<file path="src/rtl/mips_pkg.sv">
// mips_pkg: shared FSM encoding, PC step and default NOP/HALT words for the mips_16b pipeline
package mips_pkg;
   typedef enum logic [1:0] {
      S_IDLE = 2'd0,
      S_RUN  = 2'd1,
      S_HALT = 2'd2
   } state_t;
   localparam logic [31:0] PC_INC       = 32'd4;
   localparam logic [31:0] NOP_DEFAULT  = 32'h0000_0000;
   localparam logic [31:0] HALT_DEFAULT = 32'hFFFF_FFFF;
endpackage

</file>
<file path="src/rtl/if_id_reg.sv">
// if_id_reg: IF/ID pipeline register; flush beats hold, hold beats load, otherwise contents persist
module if_id_reg
   import mips_pkg::*;
#(
   parameter logic [31:0] NOP_INSTR = NOP_DEFAULT
) (
   input  logic        clk,
   input  logic        reset,
   input  logic        i_hold,
   input  logic        i_flush,
   input  logic        i_load,
   input  logic [31:0] i_instr,
   input  logic [31:0] i_next_pc,
   output logic [31:0] o_instr,
   output logic [31:0] o_next_pc,
   output logic        o_valid
);
   // Capture a fetched word, inject a bubble, or keep the current contents
   always_ff @(posedge clk or posedge reset) begin
      if (reset) begin
         o_instr   <= NOP_INSTR;
         o_next_pc <= 32'd0;
         o_valid   <= 1'b0;
      end else if (i_flush) begin
         o_instr   <= NOP_INSTR;
         o_next_pc <= 32'd0;
         o_valid   <= 1'b0;
      end else if (!i_hold && i_load) begin
         o_instr   <= i_instr;
         o_next_pc <= i_next_pc;
         o_valid   <= 1'b1;
      end
   end
endmodule

</file>
<file path="src/rtl/if_stage.sv">
// if_stage: mips_16b instruction fetch (PC, fetch FSM, IF/ID); perf counters under IF_PERF_CNT_EN
module if_stage
   import mips_pkg::*;
#(
   parameter logic [31:0] RESET_PC   = 32'h0000_0000,
   parameter logic [31:0] NOP_INSTR  = NOP_DEFAULT,
   parameter logic [31:0] HALT_INSTR = HALT_DEFAULT
) (
   input  logic        clk,
   input  logic        reset,
   input  logic        clk_en,
   input  logic        stall,
   input  logic        br_taken,
   input  logic [31:0] br_target,
   input  logic [31:0] imem_data,
   output logic [31:0] imem_addr,
   output logic [31:0] pc,
   output logic [31:0] next_pc_if,
   output logic [31:0] instr_if,
   output logic [31:0] instr_id,
   output logic [31:0] next_pc_id,
   output logic        valid_id,
   output logic        halted,
   output logic [31:0] fetch_count,
   output logic [31:0] redirect_count
);
   state_t      r_state, w_state_nxt;
   logic [31:0] r_pc, w_pc_nxt, w_pc_inc;
   logic        w_redirect, w_fetch, w_flush, w_hold, w_load;

   assign w_pc_inc   = r_pc + PC_INC;
   assign imem_addr  = r_pc;
   assign pc         = r_pc;
   assign next_pc_if = w_pc_inc;
   assign instr_if   = imem_data;
   assign halted     = (r_state == S_HALT);
   // A redirect from EX is an older instruction, so it overrides stall and a wrong-path HALT
   assign w_redirect = clk_en && r_state != S_IDLE && br_taken;
   assign w_fetch    = clk_en && r_state == S_RUN && !br_taken && !stall;
   assign w_flush    = w_redirect || (clk_en && r_state == S_HALT && !stall);
   assign w_hold     = !clk_en || stall;
   assign w_load     = (r_state == S_RUN);

   // PC and fetch state registers
   always_ff @(posedge clk or posedge reset) begin
      if (reset) begin
         r_state <= S_IDLE;
         r_pc    <= RESET_PC;
      end else begin
         r_state <= w_state_nxt;
         r_pc    <= w_pc_nxt;
      end
   end

   // Next PC and state: IDLE spends one enabled edge before fetching; HALT keeps the PC
   always_comb begin
      w_state_nxt = r_state;
      w_pc_nxt    = r_pc;
      if (clk_en && r_state == S_IDLE) w_state_nxt = S_RUN;
      if (w_redirect) begin
         w_state_nxt = S_RUN;
         w_pc_nxt    = br_target;
      end else if (w_fetch) begin
         w_state_nxt = (imem_data == HALT_INSTR) ? S_HALT : S_RUN;
         w_pc_nxt    = (imem_data == HALT_INSTR) ? r_pc : w_pc_inc;
      end
   end

   if_id_reg #(.NOP_INSTR(NOP_INSTR)) u_if_id (
      .clk       (clk),
      .reset     (reset),
      .i_hold    (w_hold),
      .i_flush   (w_flush),
      .i_load    (w_load),
      .i_instr   (imem_data),
      .i_next_pc (w_pc_inc),
      .o_instr   (instr_id),
      .o_next_pc (next_pc_id),
      .o_valid   (valid_id)
   );

`ifdef IF_PERF_CNT_EN
   logic [31:0] r_fetch_count, r_redirect_count;
   // Fetch and redirect event counters, wrapping silently
   always_ff @(posedge clk or posedge reset) begin
      if (reset) begin
         r_fetch_count    <= 32'd0;
         r_redirect_count <= 32'd0;
      end else begin
         if (w_fetch) r_fetch_count <= r_fetch_count + 32'd1;
         if (w_redirect) r_redirect_count <= r_redirect_count + 32'd1;
      end
   end
   assign fetch_count    = r_fetch_count;
   assign redirect_count = r_redirect_count;
`else
   assign fetch_count    = 32'd0;
   assign redirect_count = 32'd0;
`endif
endmodule

</file>
<file path="config.mk">
export PLATFORM = ihp-sg13g2
export DESIGN_NAME = if_stage
export DESIGN_NICKNAME = d
export VERILOG_FILES = /design/src/rtl/mips_pkg.sv /design/src/rtl/if_id_reg.sv /design/src/rtl/if_stage.sv
export SDC_FILE = /design/constraint.sdc
export NUM_CORES = 1
export LEC_CHECK = 0
export BUFFER_PORTS_ARGS = -buffer_cell sg13g2_buf_4
export CORE_UTILIZATION = 54
export DETAILED_ROUTE_END_ITERATION = 10
export GPL_TIMING_DRIVEN = 0
export PLACE_DENSITY = 0.85
export SYNTH_ARGS = -nofsm -noshare
export SYNTH_HDL_FRONTEND = slang
export SYNTH_HIERARCHICAL = 1
export SYNTH_SLANG_ARGS = --single-unit
</file>
<file path="constraint.sdc">
create_clock -name clk -period 3.48 [get_ports clk]
set_clock_uncertainty 0.1 [all_clocks]
set_input_delay 0.522 -clock clk [delete_from_list [all_inputs] [get_ports clk]]
set_output_delay 0.522 -clock clk [all_outputs]
set_load 0.05 [all_outputs]
</file>
<file path="ihp-sg13g2_excerpts/config.mk">
# Some lines of ihp-sg13g2/config.mk
# The design's config.mk overrides what is set with ?=.
export DONT_USE_CELLS += \
sg13g2_lgcp_1 \
sg13g2_sighold \
sg13g2_slgcp_1 \
sg13g2_dfrbp_2
export IO_PLACER_V ?= Metal2
export IO_PLACER_H ?= Metal3
export MIN_ROUTING_LAYER    ?= Metal2
export MAX_ROUTING_LAYER    ?= Metal5
</file>
<file path="ihp-sg13g2_excerpts/tech.lef">
# Some lines of ihp-sg13g2/lef/sg13g2_tech.lef
LAYER Metal2
  TYPE ROUTING ;
  DIRECTION VERTICAL ;
  PITCH 0.48 ;
  WIDTH 0.20 ;
END Metal2
LAYER Metal3
  TYPE ROUTING ;
  DIRECTION HORIZONTAL ;
  PITCH 0.42 ;
  WIDTH 0.20 ;
END Metal3
LAYER Metal4
  TYPE ROUTING ;
  DIRECTION VERTICAL ;
  PITCH 0.48 ;
  WIDTH 0.20 ;
END Metal4
LAYER Metal5
  TYPE ROUTING ;
  DIRECTION HORIZONTAL ;
  PITCH 0.42 ;
  WIDTH 0.20 ;
END Metal5
# Some lines of ihp-sg13g2/lef/sg13g2_stdcell.lef
SITE CoreSite
  CLASS CORE ;
  SIZE 0.48 BY 3.78 ;
END CoreSite
</file>
<file path="ihp-sg13g2_excerpts/setRC.tcl">
# Some lines of ihp-sg13g2/setRC.tcl
# kohm/um and pF/um, for estimates until the routed wires are extracted.
set_layer_rc -layer Metal2 -resistance 2.53519E-03 -capacitance 1.69121E-04
set_layer_rc -layer Metal3 -resistance 1.54329E-03 -capacitance 1.82832E-04
set_layer_rc -layer Metal4 -resistance 6.31424E-04 -capacitance 1.66454E-04
set_layer_rc -layer Metal5 -resistance 6.84051E-04 -capacitance 8.57431E-05
set_wire_rc -signal -resistance 2.07259E-03 -capacitance 1.73072E-04
set_wire_rc -clock -resistance 2.48603E-03 -capacitance 1.44812E-04
</file>
<file path="ihp-sg13g2_excerpts/cells.lib">
/* Parts of the Liberty data used for synthesis and timing (excerpt, values as in the source).
   Cells: for some kinds of gate, the type with the most total area after synthesis of the first
   run. Some cells of the worst setup path after synthesis of the first run are included. Delay
   tables are given for some arcs of that path, cut to the rows and columns near its slews and
   loads. The other tables are samples, cut to their first index points. Everything else is left
   out. */
/* ihp-sg13g2/lib/sg13g2_stdcell_typ_1p20V_25C.lib */
library (sg13g2_stdcell_typ_1p20V_25C) {
  delay_model : table_lookup;
  capacitive_load_unit (1,pf);
  leakage_power_unit : "1pW";
  time_unit : "1ns";
  voltage_unit : "1V";
  nom_temperature : 25;
  nom_voltage : 1.2;
  operating_conditions (sg13g2_stdcell_typ_1p20V_25C) {
    process : 1;
    temperature : 25;
    voltage : 1.2;
  }
  lu_table_template (TIMING_DELAY_7x7ds1) {
    variable_1 : input_net_transition;
    variable_2 : total_output_net_capacitance;
  }
  power_lut_template (passive_POWER_7x1ds1) {
    variable_1 : input_transition_time;
  }
  cell (sg13g2_and4_1) {
    area : 14.5152;
    pin (X) {
      direction : "output";
      function : "(A*B*C*D)";
      timing () {
        related_pin : "A";
        timing_sense : positive_unate;
        timing_type : combinational;
        cell_rise (TIMING_DELAY_7x7ds1) {
          index_1 ("0.174, 0.3294");
          index_2 ("0.001, 0.0234");
          values ( \
            "0.168425, 0.252895", \
            "0.205512, 0.291996" \
          );
        }
      }
    }
    pin (A) {
      direction : "input";
      capacitance : 0.00236977;
      rise_capacitance : 0.0023564;
      fall_capacitance : 0.00238314;
    }
    pin (B) {
      direction : "input";
      capacitance : 0.00249579;
      rise_capacitance : 0.00253026;
      fall_capacitance : 0.00246131;
    }
    pin (C) {
      direction : "input";
      capacitance : 0.00249119;
      rise_capacitance : 0.00253497;
      fall_capacitance : 0.00244741;
    }
    pin (D) {
      direction : "input";
      capacitance : 0.00249915;
      rise_capacitance : 0.00255237;
      fall_capacitance : 0.00244592;
    }
  }
  cell (sg13g2_buf_1) {
    area : 7.2576;
    pin (X) {
      direction : "output";
      function : "A";
      timing () {
        related_pin : "A";
        timing_sense : positive_unate;
        timing_type : combinational;
        cell_rise (TIMING_DELAY_7x7ds1) {
          index_1 ("0.0186, 0.0966");
          index_2 ("0.001, 0.0234");
          values ( \
            "0.0497009, 0.115315", \
            "0.0829743, 0.149228" \
          );
        }
      }
    }
    pin (A) {
      direction : "input";
      capacitance : 0.00226339;
      rise_capacitance : 0.00229273;
      fall_capacitance : 0.00223405;
    }
  }
  cell (sg13g2_dfrbpq_1) {
    area : 48.9888;
    cell_leakage_power : 510.516;
    pin (Q) {
      direction : "output";
      function : "IQ";
      timing () {
        related_pin : "CLK";
        timing_sense : non_unate;
        timing_type : rising_edge;
        cell_rise (TIMING_DELAY_7x7ds1) {
          index_1 ("0.0186, 0.0966, 0.174");
          index_2 ("0.039, 0.0648, 0.108, 0.18");
          values ( \
            "0.264872, 0.336742, 0.456284, 0.655461", \
            "0.303134, 0.374646, 0.494267, 0.693571", \
            "0.328671, 0.400172, 0.519756, 0.718981" \
          );
        }
      }
    }
    pin (CLK) {
      direction : "input";
      capacitance : 0.00276968;
      rise_capacitance : 0.00296935;
      fall_capacitance : 0.00253673;
      internal_power () {
        rise_power (passive_POWER_7x1ds1) {
          index_1 ("0.0186, 0.0966");
          values ( \
            "0.0110468, 0.0106605" \
          );
        }
      }
    }
    pin (D) {
      direction : "input";
      capacitance : 0.00141962;
      rise_capacitance : 0.00140953;
      fall_capacitance : 0.00142972;
    }
    pin (RESET_B) {
      direction : "input";
      capacitance : 0.00508666;
      rise_capacitance : 0.00509659;
      fall_capacitance : 0.00507838;
    }
    ff (IQ,IQN) {
      clear : "RESET_B'";
      clocked_on : "CLK";
      next_state : "D";
    }
  }
  cell (sg13g2_mux2_1) {
    area : 18.144;
    cell_leakage_power : 246.339;
    pin (X) {
      direction : "output";
      function : "(!S*A0)+(S*A1)";
    }
    pin (A0) {
      direction : "input";
      capacitance : 0.00278055;
      rise_capacitance : 0.00282301;
      fall_capacitance : 0.00273808;
    }
    pin (A1) {
      direction : "input";
      capacitance : 0.00288461;
      rise_capacitance : 0.0029269;
      fall_capacitance : 0.00284232;
    }
    pin (S) {
      direction : "input";
      capacitance : 0.00505031;
      rise_capacitance : 0.00509659;
      fall_capacitance : 0.00500403;
    }
  }
  cell (sg13g2_nand2_1) {
    area : 7.2576;
    pin (Y) {
      direction : "output";
      function : "!(A*B)";
      timing () {
        related_pin : "B";
        timing_sense : negative_unate;
        timing_type : combinational;
        cell_fall (TIMING_DELAY_7x7ds1) {
          index_1 ("0.174, 0.3294");
          index_2 ("0.001, 0.0234");
          values ( \
            "0.0739712, 0.196359", \
            "0.0923331, 0.247586" \
          );
        }
      }
    }
    pin (A) {
      direction : "input";
      capacitance : 0.00288593;
      rise_capacitance : 0.00292764;
      fall_capacitance : 0.00284422;
    }
    pin (B) {
      direction : "input";
      capacitance : 0.00297812;
      rise_capacitance : 0.00309603;
      fall_capacitance : 0.0028602;
    }
  }
  cell (sg13g2_nand3_1) {
    area : 9.072;
    pin (Y) {
      direction : "output";
      function : "!(A*B*C)";
      timing () {
        related_pin : "B";
        timing_sense : negative_unate;
        timing_type : combinational;
        cell_fall (TIMING_DELAY_7x7ds1) {
          index_1 ("0.0966, 0.174");
          index_2 ("0.001, 0.0234");
          values ( \
            "0.0793009, 0.223065", \
            "0.0964369, 0.254611" \
          );
        }
      }
    }
    pin (A) {
      direction : "input";
      capacitance : 0.00287977;
      rise_capacitance : 0.00291574;
      fall_capacitance : 0.0028438;
    }
    pin (B) {
      direction : "input";
      capacitance : 0.00300949;
      rise_capacitance : 0.00311491;
      fall_capacitance : 0.00290407;
    }
    pin (C) {
      direction : "input";
      capacitance : 0.00297917;
      rise_capacitance : 0.00310025;
      fall_capacitance : 0.00285809;
    }
  }
  cell (sg13g2_nor2b_1) {
    area : 9.072;
    cell_leakage_power : 130.258;
    pin (Y) {
      direction : "output";
      function : "!(A+!B_N)";
    }
    pin (A) {
      direction : "input";
      capacitance : 0.00292348;
      rise_capacitance : 0.00299738;
      fall_capacitance : 0.00284958;
    }
    pin (B_N) {
      direction : "input";
      capacitance : 0.00226593;
      rise_capacitance : 0.00229613;
      fall_capacitance : 0.00223574;
    }
  }
  cell (sg13g2_nor3_1) {
    area : 9.072;
    pin (Y) {
      direction : "output";
      function : "!(A+B+C)";
      timing () {
        related_pin : "C";
        timing_sense : negative_unate;
        timing_type : combinational;
        cell_rise (TIMING_DELAY_7x7ds1) {
          index_1 ("0.0966, 0.174");
          index_2 ("0.001, 0.0234");
          values ( \
            "0.079928, 0.28532", \
            "0.0963977, 0.315647" \
          );
        }
      }
    }
    pin (A) {
      direction : "input";
      capacitance : 0.00301098;
      rise_capacitance : 0.00297013;
      fall_capacitance : 0.00305182;
    }
    pin (B) {
      direction : "input";
      capacitance : 0.00302226;
      rise_capacitance : 0.00301265;
      fall_capacitance : 0.00303188;
    }
    pin (C) {
      direction : "input";
      capacitance : 0.00289876;
      rise_capacitance : 0.00297618;
      fall_capacitance : 0.00282134;
    }
  }
  cell (sg13g2_o21ai_1) {
    area : 9.072;
    pin (Y) {
      direction : "output";
      function : "!((A1+A2)*B1)";
      timing () {
        related_pin : "A2";
        timing_sense : negative_unate;
        timing_type : combinational;
        cell_rise (TIMING_DELAY_7x7ds1) {
          index_1 ("0.0186, 0.0966");
          index_2 ("0.039, 0.0648, 0.108");
          values ( \
            "0.323736, 0.501108, 0.797254", \
            "0.359716, 0.537206, 0.834034" \
          );
        }
      }
    }
    pin (A1) {
      direction : "input";
      capacitance : 0.00337155;
      rise_capacitance : 0.00346418;
      fall_capacitance : 0.00327892;
    }
    pin (A2) {
      direction : "input";
      capacitance : 0.0033406;
      rise_capacitance : 0.00352754;
      fall_capacitance : 0.00315366;
    }
    pin (B1) {
      direction : "input";
      capacitance : 0.00320963;
      rise_capacitance : 0.00329962;
      fall_capacitance : 0.00311964;
    }
  }
}
</file>
== Cells and area after synthesis of the first run, for the excerpt's cell types ==
{| class="wikitable"
|+ Cells by type
! library cell !! count !! total area (um^2)
|-
| dfrbpq_1 || 99 || 4,849.9
|-
| mux2_1 || 72 || 1,306.4
|-
| nor2b_1 || 132 || 1,197.5
|-
| buf_1 || 149 || 1,081.4
|-
| nand3_1 || 35 || 317.5
|-
| nand2_1 || 43 || 312.1
|-
| nor3_1 || 12 || 108.9
|-
| and4_1 || 7 || 101.6
|-
| o21ai_1 || 10 || 90.7
|-
| other types (28) || 212 || 2,548.7
|-
| all cells || 771 || 11,914.7
|}

== Slew, load and delay along the worst setup path after synthesis of the first run ==
OpenSTA, ideal clock, no wires.

* Path type: reg2out
* Clock arrival at the launching flip-flop: 0.0000 ns

{| class="wikitable"
|+ Arc by arc
! library cell !! timing arc !! transitions !! slew at the input (ns) !! fanout !! output load (pF) !! arc delay (ns)
|-
| dfrbpq_1 || CLK to Q || rise to rise || 0.0000 || 10 || 0.0771 || 0.3617
|-
| and4_1 || A to X || rise to rise || 0.3183 || 1 || 0.0023 || 0.2078
|-
| buf_1 || A to X || rise to rise || 0.0442 || 8 || 0.0234 || 0.1263
|-
| nand3_1 || B to Y || rise to fall || 0.1036 || 3 || 0.0081 || 0.1266
|-
| nor3_1 || C to Y || fall to rise || 0.1354 || 4 || 0.0136 || 0.2072
|-
| nand2_1 || B to Y || rise to fall || 0.2151 || 1 || 0.0032 || 0.0914
|-
| o21ai_1 || A2 to Y || fall to rise || 0.0734 || 2 || 0.0523 || 0.4405
|}

* Arrival time: 1.5616 ns
* Data required time: 2.8580 ns
* Path slack: 1.2964 ns

==> results_dict.tcl, run 1 <==
set metrics [dict create \
    maxSlewHeadroom_pct 77.1 \
    port_buffers 262 \
    nFillCells 865 \
    row_count 38 \
    crit_path_start_kind "register" \
    drt_iter0_markers 376 \
    vias 6580 \
    violations "fanout limit" \
    synthCells 771 \
    cts.clk_slew.worst_paths_ns 0.03 \
    synth_seq_area_share_pct 40.7 \
    grt_pass1_vias 6662 \
    yosysWarnings 4 \
    wl_metal4_mm 1.27 \
    ant_nets 0 \
    area_growth_pct 46.2 \
    wl_metal3_mm 15.4 \
    p_leak_nw 398 \
    setup-tns-final_ns 0 \
    arrival_ns 2.10 \
    remaining_drc_errors 0 \
    timing.final.crit_share_pct 78.3 \
    hp-class "reg -> reg" \
    cts_setup_buffers 0 \
    drv_fanout 1 \
    die_area_um2 33700 \
    cts_tree "done" \
    wl_per_cell_um 29.5 \
    cp-end-kind "primary output" \
    diodes 0 \
    ios 327 \
    cts-resized-gates 0 \
    drv_cap 0 \
    cts_buffer_depth 2 \
    core_region_area_um2 21200 \
    place.gp.congestion 0.572 \
    period_needed_ns 2.73 \
    fin_cells 1185 \
    rsz0062_at_grt "false" \
    tightest_slew_ns 0.574 \
    hold_viol 0 \
    clock-sinks 99 \
    syn-cell-area_um2 11900 \
    drt-total-wl_mm 35.0 \
    p_comb_share_pct 34.4 \
    antenna_found_initial 0 \
    finalPower_mw 4.39 \
    root_buffer "buf_8" \
    cts_hold_buf 0 \
    power_switching_mw 1.37 \
    track_usage_pct 13.6 \
    slew_violations 0 \
    layout-drive-gt1-share_pct 26.6 \
    powerDensity_nw_per_um2 252 \
    finalSetupViolCount 0 \
    drt_first_pass_iters 4 \
    drt-metal2-wl_mm 18.2 \
    fmax_ghz 0.367 \
    die_w_um 184 \
    nets 1243 \
    clkPwrFrac_pct 24.1 \
    critPathKind "reg -> out" \
    seq_power_share_pct 41.5 \
    p_int_mw 3.01 \
    ys_ff_latch 99 \
    start_util_pct 56.1 \
    sw_frac_of_total_pct 31.3 \
    cp_max_fo 8 \
    grt_max_degree 17 \
    numPlacedInstances 1155 \
    h-tree-depth 4 \
    via_per_inst 5.55 \
    status "finished, violations left" \
    synth.avg_cell_area_um2 15.5 \
    hpwlAfterDp_mm 29.1 \
    clk_latency_ns 0.30 \
    required_ns 2.86 \
    taps 0 \
    vdd_drop_max_mv 9.96 \
    yosysUniqueCellTypes 37 \
    die_y_um 184 \
    overflow 0 \
    grt_pass1_wl_mm 51.0 \
    numCtsBuffers 17 \
]
## cells by family after synthesis
| group | count (synthesis) | synth area share [%] |
|---|---|---|
| flops | 99 | 40.7 |
| other cells | 1 | 0.0609 |
| simple gates | 340 | 27.1 |
| compound gates | 36 | 3.25 |
| mux | 72 | 11.0 |
| xor+xnor | 27 | 3.29 |
| buf+inv | 196 | 14.6 |
## through the flow
step	cell area, um2	hold WS [ns]	utilization, %	worst slack [ns]
floorplan	12400	0.180	-	1.30
global placement	16200	0.184	76.2	0.987
detailed placement	16600	0.203	78.2	0.841
CTS	17400	0.207	82.0	0.767
global route	17400	0.234	82.0	0.546
finish	17400	0.204	82.0	0.755
## power groups by stage
stage / Combinational [mW] / Clock [mW] / Sequential, mW
after floorplan: 0.705 / 0 / 2.06
after global placement: 1.45 / 0 / 1.84
after global routing: 1.58 / 1.11 / 1.84
final: 1.51 / 1.06 / 1.82
after CTS: 1.51 / 1.07 / 1.82
after detailed placement: 1.50 / 0 / 1.83
## placed cells by master (no fill, tap or decap), types with 7 or more instances in the layout
cell type / Yosys / routed
tielo: 1 / 64
nand4_1: 38 / 38
nor2_1: 20 / 20
nor4_1: 8 / 8
nand3_1: 35 / 35
buf_16: 6 / 22
inv_1: 19 / 32
buf_2: 14 / 14
and4_1: 7 / 7
buf_1: 149 / 208
mux2_1: 72 / 72
dfrbpq_1: 99 / 99
nand2_1: 43 / 43
o21ai_1: 10 / 10
and2_1: 15 / 15
a22oi_1: 13 / 13
xnor2_1: 23 / 23
nor3_1: 12 / 12
nor2b_1: 132 / 132
buf_4: 3 / 265
## per-layer routing
layer	share of wire, %	up-vias	global-route usage [%]
Metal2	52	3029	34.9
Metal4	3.6	4	0.0666
Metal5	0.34	-	0.157
Metal1	-	3327	-
Metal3	44	220	20.9
## synthesized netlist by cell type (all sizes together)
cell type,count,share of area (%)
buf,177,14
nor2b,133,10
dfrbpq,99,41
mux2,72,11
nand2,44,2.7
nand4,38,3.5
nand3,35,2.7
xnor2,23,2.8
nor2,20,1.2
inv,19,0.87
and2,15,1.1
a22oi,13,1.2
nor3,13,1.1
nor4,11,1.3
o21ai,10,0.76
and4,7,0.85
a21oi,6,0.50
and3,6,0.64
or3,6,0.64
or4,6,0.73
a221oi,4,0.49
xor2,4,0.49
a21o,3,0.32
or2,3,0.23
nand3b,2,0.21
nand2b,1,0.076
tielo,1,0.061
## sequential cells by signal (all words and copies together), names as in the netlist
signal	count
imem_addr	32
u_if_id/o_valid	1
u_if_id/o_instr	32
r_state	2
u_if_id/o_next_pc	32
## critical path, stage by stage, from the launching register on
cell and delay [ns]:
dfrbpq_1 0.22, buf_8 0.10, buf_1 0.15, nand4_1 0.33, or2_1 0.25, nor3_2 0.21, nand2_1 0.11, xnor2_1 0.24
buf_4 0.21
## final cells by class
class                   count  area [um2]  area share, %
multi-input cells         475        5310           30.5
flip-flops and latches     99        4850           27.8
repair buffers            321        4230           24.3
plain buffers             177        1640           9.42
clock buffers              17         749           4.30
tie cells                  64         464           2.67
inverters                  19         103          0.594
clock inverters            13        70.8          0.406
## final timing paths
kind                                             start                                end  slack [ns]  depth (start not counted)
setup reg to reg                r_state[1]$_DFFE_PP0P_  u_if_id/o_next_pc[18]$_DFFE_PP0P_        1.27                         13
min in group asynchronous                        reset  u_if_id/o_next_pc[27]$_DFFE_PP0P_        0.53                          3
hold reg to reg            u_if_id/o_valid$_DFFE_PP0P_        u_if_id/o_valid$_DFFE_PP0P_        0.20                          2
max in group asynchronous                        reset    u_if_id/o_instr[28]$_DFFE_PP0P_        1.98                          6
setup / recovery              imem_addr[2]$_DFFE_PP0P_                     next_pc_if[31]        0.75                          8
hold / removal             u_if_id/o_valid$_DFFE_PP0P_        u_if_id/o_valid$_DFFE_PP0P_        0.20                          2
(Power assumes the default switching activity.)
==> run 2: changes to the inputs <==
--- a/config.mk
+++ b/config.mk
@@ -6,10 +6,10 @@
 export NUM_CORES = 1
 export LEC_CHECK = 0
 export BUFFER_PORTS_ARGS = -buffer_cell sg13g2_buf_4
-export CORE_UTILIZATION = 54
+export CORE_UTILIZATION = 45
 export DETAILED_ROUTE_END_ITERATION = 10
 export GPL_TIMING_DRIVEN = 0
-export PLACE_DENSITY = 0.85
+export PLACE_DENSITY = 0.75
 export SYNTH_ARGS = -nofsm -noshare
 export SYNTH_HDL_FRONTEND = slang
 export SYNTH_HIERARCHICAL = 1
==> constraint.sdc (replaced) <==
create_clock -name clk -period 2.2 [get_ports clk]
set_clock_uncertainty 0.1 [all_clocks]
set_input_delay 0.33 -clock clk [delete_from_list [all_inputs] [get_ports clk]]
set_output_delay 0.33 -clock clk [all_outputs]
set_load 0.05 [all_outputs]
==> run 2 against run 1 <==
- the flow still finishes with violations (fanout limit)
- power is 60% higher
- worst hold slack worse by 0.10 ns
- final area grew 2.9%
- first-iteration DRC count decreased by 6.4%
- sequential share of layout area fell by 0.73 points
- global-route usage down 1.7 points
- sequential cell count unchanged
- cell count is 4.0% higher
- register-to-register slack worse by 1.1 ns
- via count increased by 1.7%
==> results_dict.tcl, run 2 (synthesis gave the netlist of run 1 again) <==
set metrics [dict create \
    cts_buffer_depth 2 \
    antenna_found_initial 0 \
    tightest_slew_ns 0.599 \
    drv_cap 0 \
    arrival_ns 1.72 \
    drt_first_pass_iters 5 \
    clk_latency_ns 0.30 \
    start_util_pct 46.3 \
    path_cells "and4_1, buf_1, nand2_2, buf_1, nor4_2, xor2_1, buf_4" \
    timing.final.crit_share_pct 97.6 \
    cts_hold_buf 0 \
    fmax_ghz 0.466 \
    ant_nets 0 \
    taps 0 \
    vdd_drop_max_mv 10.2 \
    drt-total-wl_mm 35.9 \
    hold_viol 0 \
    crit_path_start_kind "register" \
    core_region_area_um2 25800 \
    cts.clk_slew.worst_paths_ns 0.03 \
    wl_per_cell_um 29.1 \
    clock-sinks 99 \
    layout-drive-gt1-share_pct 27.7 \
    rrSetupSlack_ns 0.14 \
    crit_slowest_cell "dfrbpq_1" \
    powerDensity_nw_per_um2 390 \
    numCtsBuffers 17 \
    cp-end-kind "primary output" \
    finalSetupViolCount 0 \
    layout_setup_ws_ns 0.0531 \
    drv_fanout 1 \
    cp_max_fo 7 \
    via_per_inst 5.43 \
    period_needed_ns 2.15 \
    die_w_um 198 \
    critPathMaxStageDelay_ns 0.25 \
    root_buffer "buf_8" \
    maxSlewHeadroom_pct 76.1 \
    track_usage_pct 11.9 \
    h-tree-depth 4 \
    slew_violations 0 \
    grt_pass1_wl_mm 51.9 \
    nFillCells 1244 \
    overflow 0 \
    path_common_cell "buf_1" \
    numPlacedInstances 1155 \
    violations "fanout limit" \
    grt_pass1_vias 6803 \
    setup-tns-final_ns 0 \
    vias 6694 \
    layout_common_cells "buf_4 (260), buf_1 (241), nor2b_1 (132)" \
    required_ns 1.77 \
    hpwlAfterDp_mm 29.3 \
    row_count 42 \
    whs_ns 0.104 \
    ios 327 \
    design_area_um2 17900 \
    fin_cells 1232 \
    hp-class "in -> reg" \
    dpl_cell_area_um2 16600 \
    diodes 0 \
    fin_util_pct 69.6 \
    final_common_cell "buf_4" \
    cts_tree "done" \
    area_growth_pct 50.4 \
    critPathKind "reg -> out" \
    die_area_um2 39100 \
    place.gp.congestion 0.608 \
    port_buffers 262 \
    status "finished, violations left" \
    pre_cts_slack_ns -0.000769 \
    finalPower_mw 7.00 \
    remaining_drc_errors 0 \
    grt_max_degree 17 \
    die_y_um 198 \
    nets 1290 \
    drt_iter0_markers 352 \
    p_leak_nw 646 \
]
## run 2: worst paths after layout
check,startpoint,end,cells after the start
max,imem_addr[7]$_DFFE_PP0P_,next_pc_if[29],7
min reg2reg,u_if_id/o_valid$_DFFE_PP0P_,u_if_id/o_valid$_DFFE_PP0P_,2
min,br_target[17],imem_addr[17]$_DFFE_PP0P_,3
max reg2reg,imem_addr[19]$_DFFE_PP0P_,imem_addr[25]$_DFFE_PP0P_,17
min in group asynchronous,reset,imem_addr[30]$_DFFE_PP0P_,3
max in group asynchronous,reset,imem_addr[4]$_DFFE_PP0P_,5
## run 2: worst max-delay path: cells and delay by family, from the launching register on
kind	cells	cell delay, ns
AND/OR/NAND/NOR	3	0.52
buffers and inverters	3	0.44
flip-flops	1	0.25
XOR/XNOR	1	0.20
## run 2: final cells by class
| type | count | area (um2) | area share [%] |
|---|---|---|---|
| Buffer | 175 | 1630 | 9.08 |
| Clock buffer | 17 | 749 | 4.18 |
| Clock inverter | 13 | 70.8 | 0.395 |
| Inverter | 19 | 103 | 0.577 |
| Multi-Input combinational cell | 475 | 5350 | 29.8 |
| Sequential cell | 99 | 4860 | 27.1 |
| Tie cell | 64 | 464 | 2.59 |
| Timing Repair Buffer | 370 | 4700 | 26.2 |
## run 2: per-layer routing
layer   vias to the layer above  part of all wire (%)  routed length, um  GRT usage (%)
Metal1                     3411                     -                  -              -
Metal2                     3068                    51              18200           29.0
Metal3                      209                    46              16400           19.5
Metal4                        6                   3.2               1140         0.0113
Metal5                        -                  0.23                 84              0
## run 2: where the power goes
group	switching, mW	internal (mW)
registers	0.147	2.73
logic	1.47	0.975
clock network	0.566	1.11
total	2.18	4.81
## run 2: repair_timing
| item | CTS | global route |
|---|---|---|
| endpoints found under the setup margin | 19 | 20 |
| pin swaps | 15 | 21 |
| endpoints found under the hold margin | 0 | 0 |
| setup buffers | 17 | 32 |
| gates resized for setup | 12 | 19 |
==> run 3: changes to the inputs <==
--- a/config.mk
+++ b/config.mk
@@ -5,9 +5,11 @@
 export SDC_FILE = /design/constraint.sdc
 export NUM_CORES = 1
 export LEC_CHECK = 0
-export BUFFER_PORTS_ARGS = -buffer_cell sg13g2_buf_4
+export BUFFER_PORTS_ARGS = -buffer_cell sg13g2_buf_2
+export CAP_MARGIN = 20
 export CORE_UTILIZATION = 45
 export DETAILED_ROUTE_END_ITERATION = 10
+export GPL_ROUTABILITY_DRIVEN = 0
 export GPL_TIMING_DRIVEN = 0
 export PLACE_DENSITY = 0.75
 export SYNTH_ARGS = -nofsm -noshare
==> run 3 against run 2 <==
- the flow still finishes with violations (fanout limit)
- sequential share of layout area up 2.5 points
- power down 3.7%
- register-to-register slack about the same
- sequential cell count unchanged
- non-clock buffer count down 11
- count of clock-buffer cells in the layout unchanged
- die area unchanged
- sequential power about the same
- worst setup slack better by 0.012 ns
- routed wire length down 2.6%
- via count down 1.0%
==> results_dict.tcl, run 3 (synthesis gave the netlist of run 1 again) <==
set metrics [dict create \
    status "finished, violations left" \
    violations "fanout limit" \
    grt_max_degree 17 \
    setup-tns-final_ns 0 \
    final_common_cell "buf_2" \
    cts_tree "done" \
    core_region_area_um2 25800 \
    clock-sinks 99 \
    remaining_drc_errors 0 \
    track_usage_pct 11.6 \
    p_comb_share_pct 32.6 \
    critPathKind "reg -> out" \
    rrSetupSlack_ns 0.14 \
    finalSetupViolCount 0 \
    p_leak_nw 702 \
    drv_fanout 1 \
    cts_buffer_depth 2 \
    wl_metal4_mm 1.21 \
    cts.clk_slew.worst_paths_ns 0.03 \
    numPlacedInstances 1155 \
    arrival_ns 1.70 \
    wl_per_cell_um 28.6 \
    drt-total-wl_mm 35.0 \
    taps 0 \
    p_int_mw 4.58 \
    nets 1279 \
    row_count 42 \
    maxSlewHeadroom_pct 74.3 \
    antenna_found_initial 0 \
    area_growth_pct 37.8 \
    fin_cells 1221 \
    design_area_um2 16400 \
    layout_setup_ws_ns 0.0654 \
    start_util_pct 46.3 \
    layout-drive-gt1-share_pct 27.7 \
    root_buffer "buf_8" \
    port_buffers 262 \
    die_area_um2 39100 \
    cts_hold_buf 0 \
    fin_util_pct 63.8 \
    slew_violations 0 \
    timing.final.crit_share_pct 97.0 \
    layout_common_cells "buf_2 (278), buf_1 (232), nor2b_1 (132)" \
    h-tree-depth 4 \
    numCtsBuffers 17 \
    overflow 0 \
    via_per_inst 5.43 \
    die_y_um 198 \
    die_w_um 198 \
    tightest_slew_ns 0.644 \
    diodes 0 \
    vdd_drop_max_mv 9.03 \
    cp_max_fo 8 \
    crit_path_start_kind "register" \
    hp-class "in -> reg" \
    cp-end-kind "primary output" \
    drv_cap 0 \
    clk_latency_ns 0.30 \
    drt_first_pass_iters 5 \
    pre_cts_slack_ns -0.0376 \
    highest_layer "Metal5" \
    drt-metal2-wl_mm 17.5 \
    nFillCells 1351 \
    ant_nets 0 \
    vias 6624 \
    hold_viol 0 \
    seq_power_share_pct 42.6 \
    powerDensity_nw_per_um2 410 \
    grt_pass1_wl_mm 50.5 \
    required_ns 1.77 \
    ios 327 \
    clkPwrFrac_pct 24.8 \
    period_needed_ns 2.13 \
    grt_pass1_vias 6736 \
    dpl_cell_area_um2 15200 \
    hpwlAfterDp_mm 28.6 \
    sw_frac_of_total_pct 32.0 \
    power_switching_mw 2.16 \
    fmax_ghz 0.468 \
    wl_metal3_mm 16.3 \
    drt_iter0_markers 392 \
]
-- run 3: cell count changes in the layout (fill, tap and decap cells not counted), sizes merged --
| cell | previous run | this run |
|---|---|---|
| buf | 562 | 551 |
-- run 3: critical path, cell delays in order (launching register included) --
cell      delay [ns]
dfrbpq_1        0.20
buf_2           0.13
and3_2          0.20
nand4_1         0.15
buf_1           0.12
nor3_2          0.14
buf_2           0.13
xnor2_1         0.14
buf_2           0.19
-- run 3: what timing repair did --
action | 4_1_cts | 5_1_grt
endpoints found under the hold margin | 0 | 0
endpoints found under the setup margin | 19 | 19
gates resized for setup | 16 | 16
setup buffers | 17 | 21
pin swaps | 11 | 13
gates cloned | 0 | 0
-- run 3: layout make-up --
cell class	count	area, um2	area share [%]
clock buffers	17	749	4.56
repair buffers	359	3200	19.5
plain buffers	175	1630	9.91
flip-flops and latches	99	4860	29.6
clock inverters	13	70.8	0.431
multi-input cells	475	5350	32.6
tie cells	64	464	2.83
inverters	19	103	0.630
-- run 3: power groups by stage --
stage	Clock, mW	Combinational [mW]	Sequential (mW)
2_1_floorplan	0	1.11	3.27
3_3_place_gp	0	2.06	2.90
3_5_place_dp	0	2.13	2.88
4_1_cts	1.69	2.17	2.87
5_1_grt	1.77	2.31	2.89
6_report	1.67	2.20	2.87
-- run 3: metrics by stage --
stage	power [mW]	hold WS [ns]
after detailed placement	5.02	0.191
after global placement	4.96	0.180
after global routing	6.97	0.0790
after CTS	6.72	0.0960
after floorplan	4.38	0.180
final	6.74	0.113
-- run 3: worst paths after layout --
check | startpoint | to | cells past startpoint
hold reg to reg | u_if_id/o_valid$_DFFE_PP0P_ | u_if_id/o_valid$_DFFE_PP0P_ | 2
max in group asynchronous | reset | imem_addr[3]$_DFFE_PP0P_ | 5
setup reg to reg | r_state[0]$_DFFE_PP0P_ | u_if_id/o_next_pc[29]$_DFFE_PP0P_ | 7
hold / removal | br_target[17] | imem_addr[17]$_DFFE_PP0P_ | 3
setup / recovery | imem_addr[19]$_DFFE_PP0P_ | next_pc_if[24] | 8
min in group asynchronous | reset | r_state[1]$_DFFE_PP0P_ | 3
-- run 3: layer usage --
| layer | vias up | track usage [%] |
|---|---|---|
| Metal4 | 2 | 0.0567 |
| Metal3 | 193 | 19.2 |
| Metal2 | 3044 | 27.9 |
| Metal5 | - | 0 |
| Metal1 | 3385 | - |
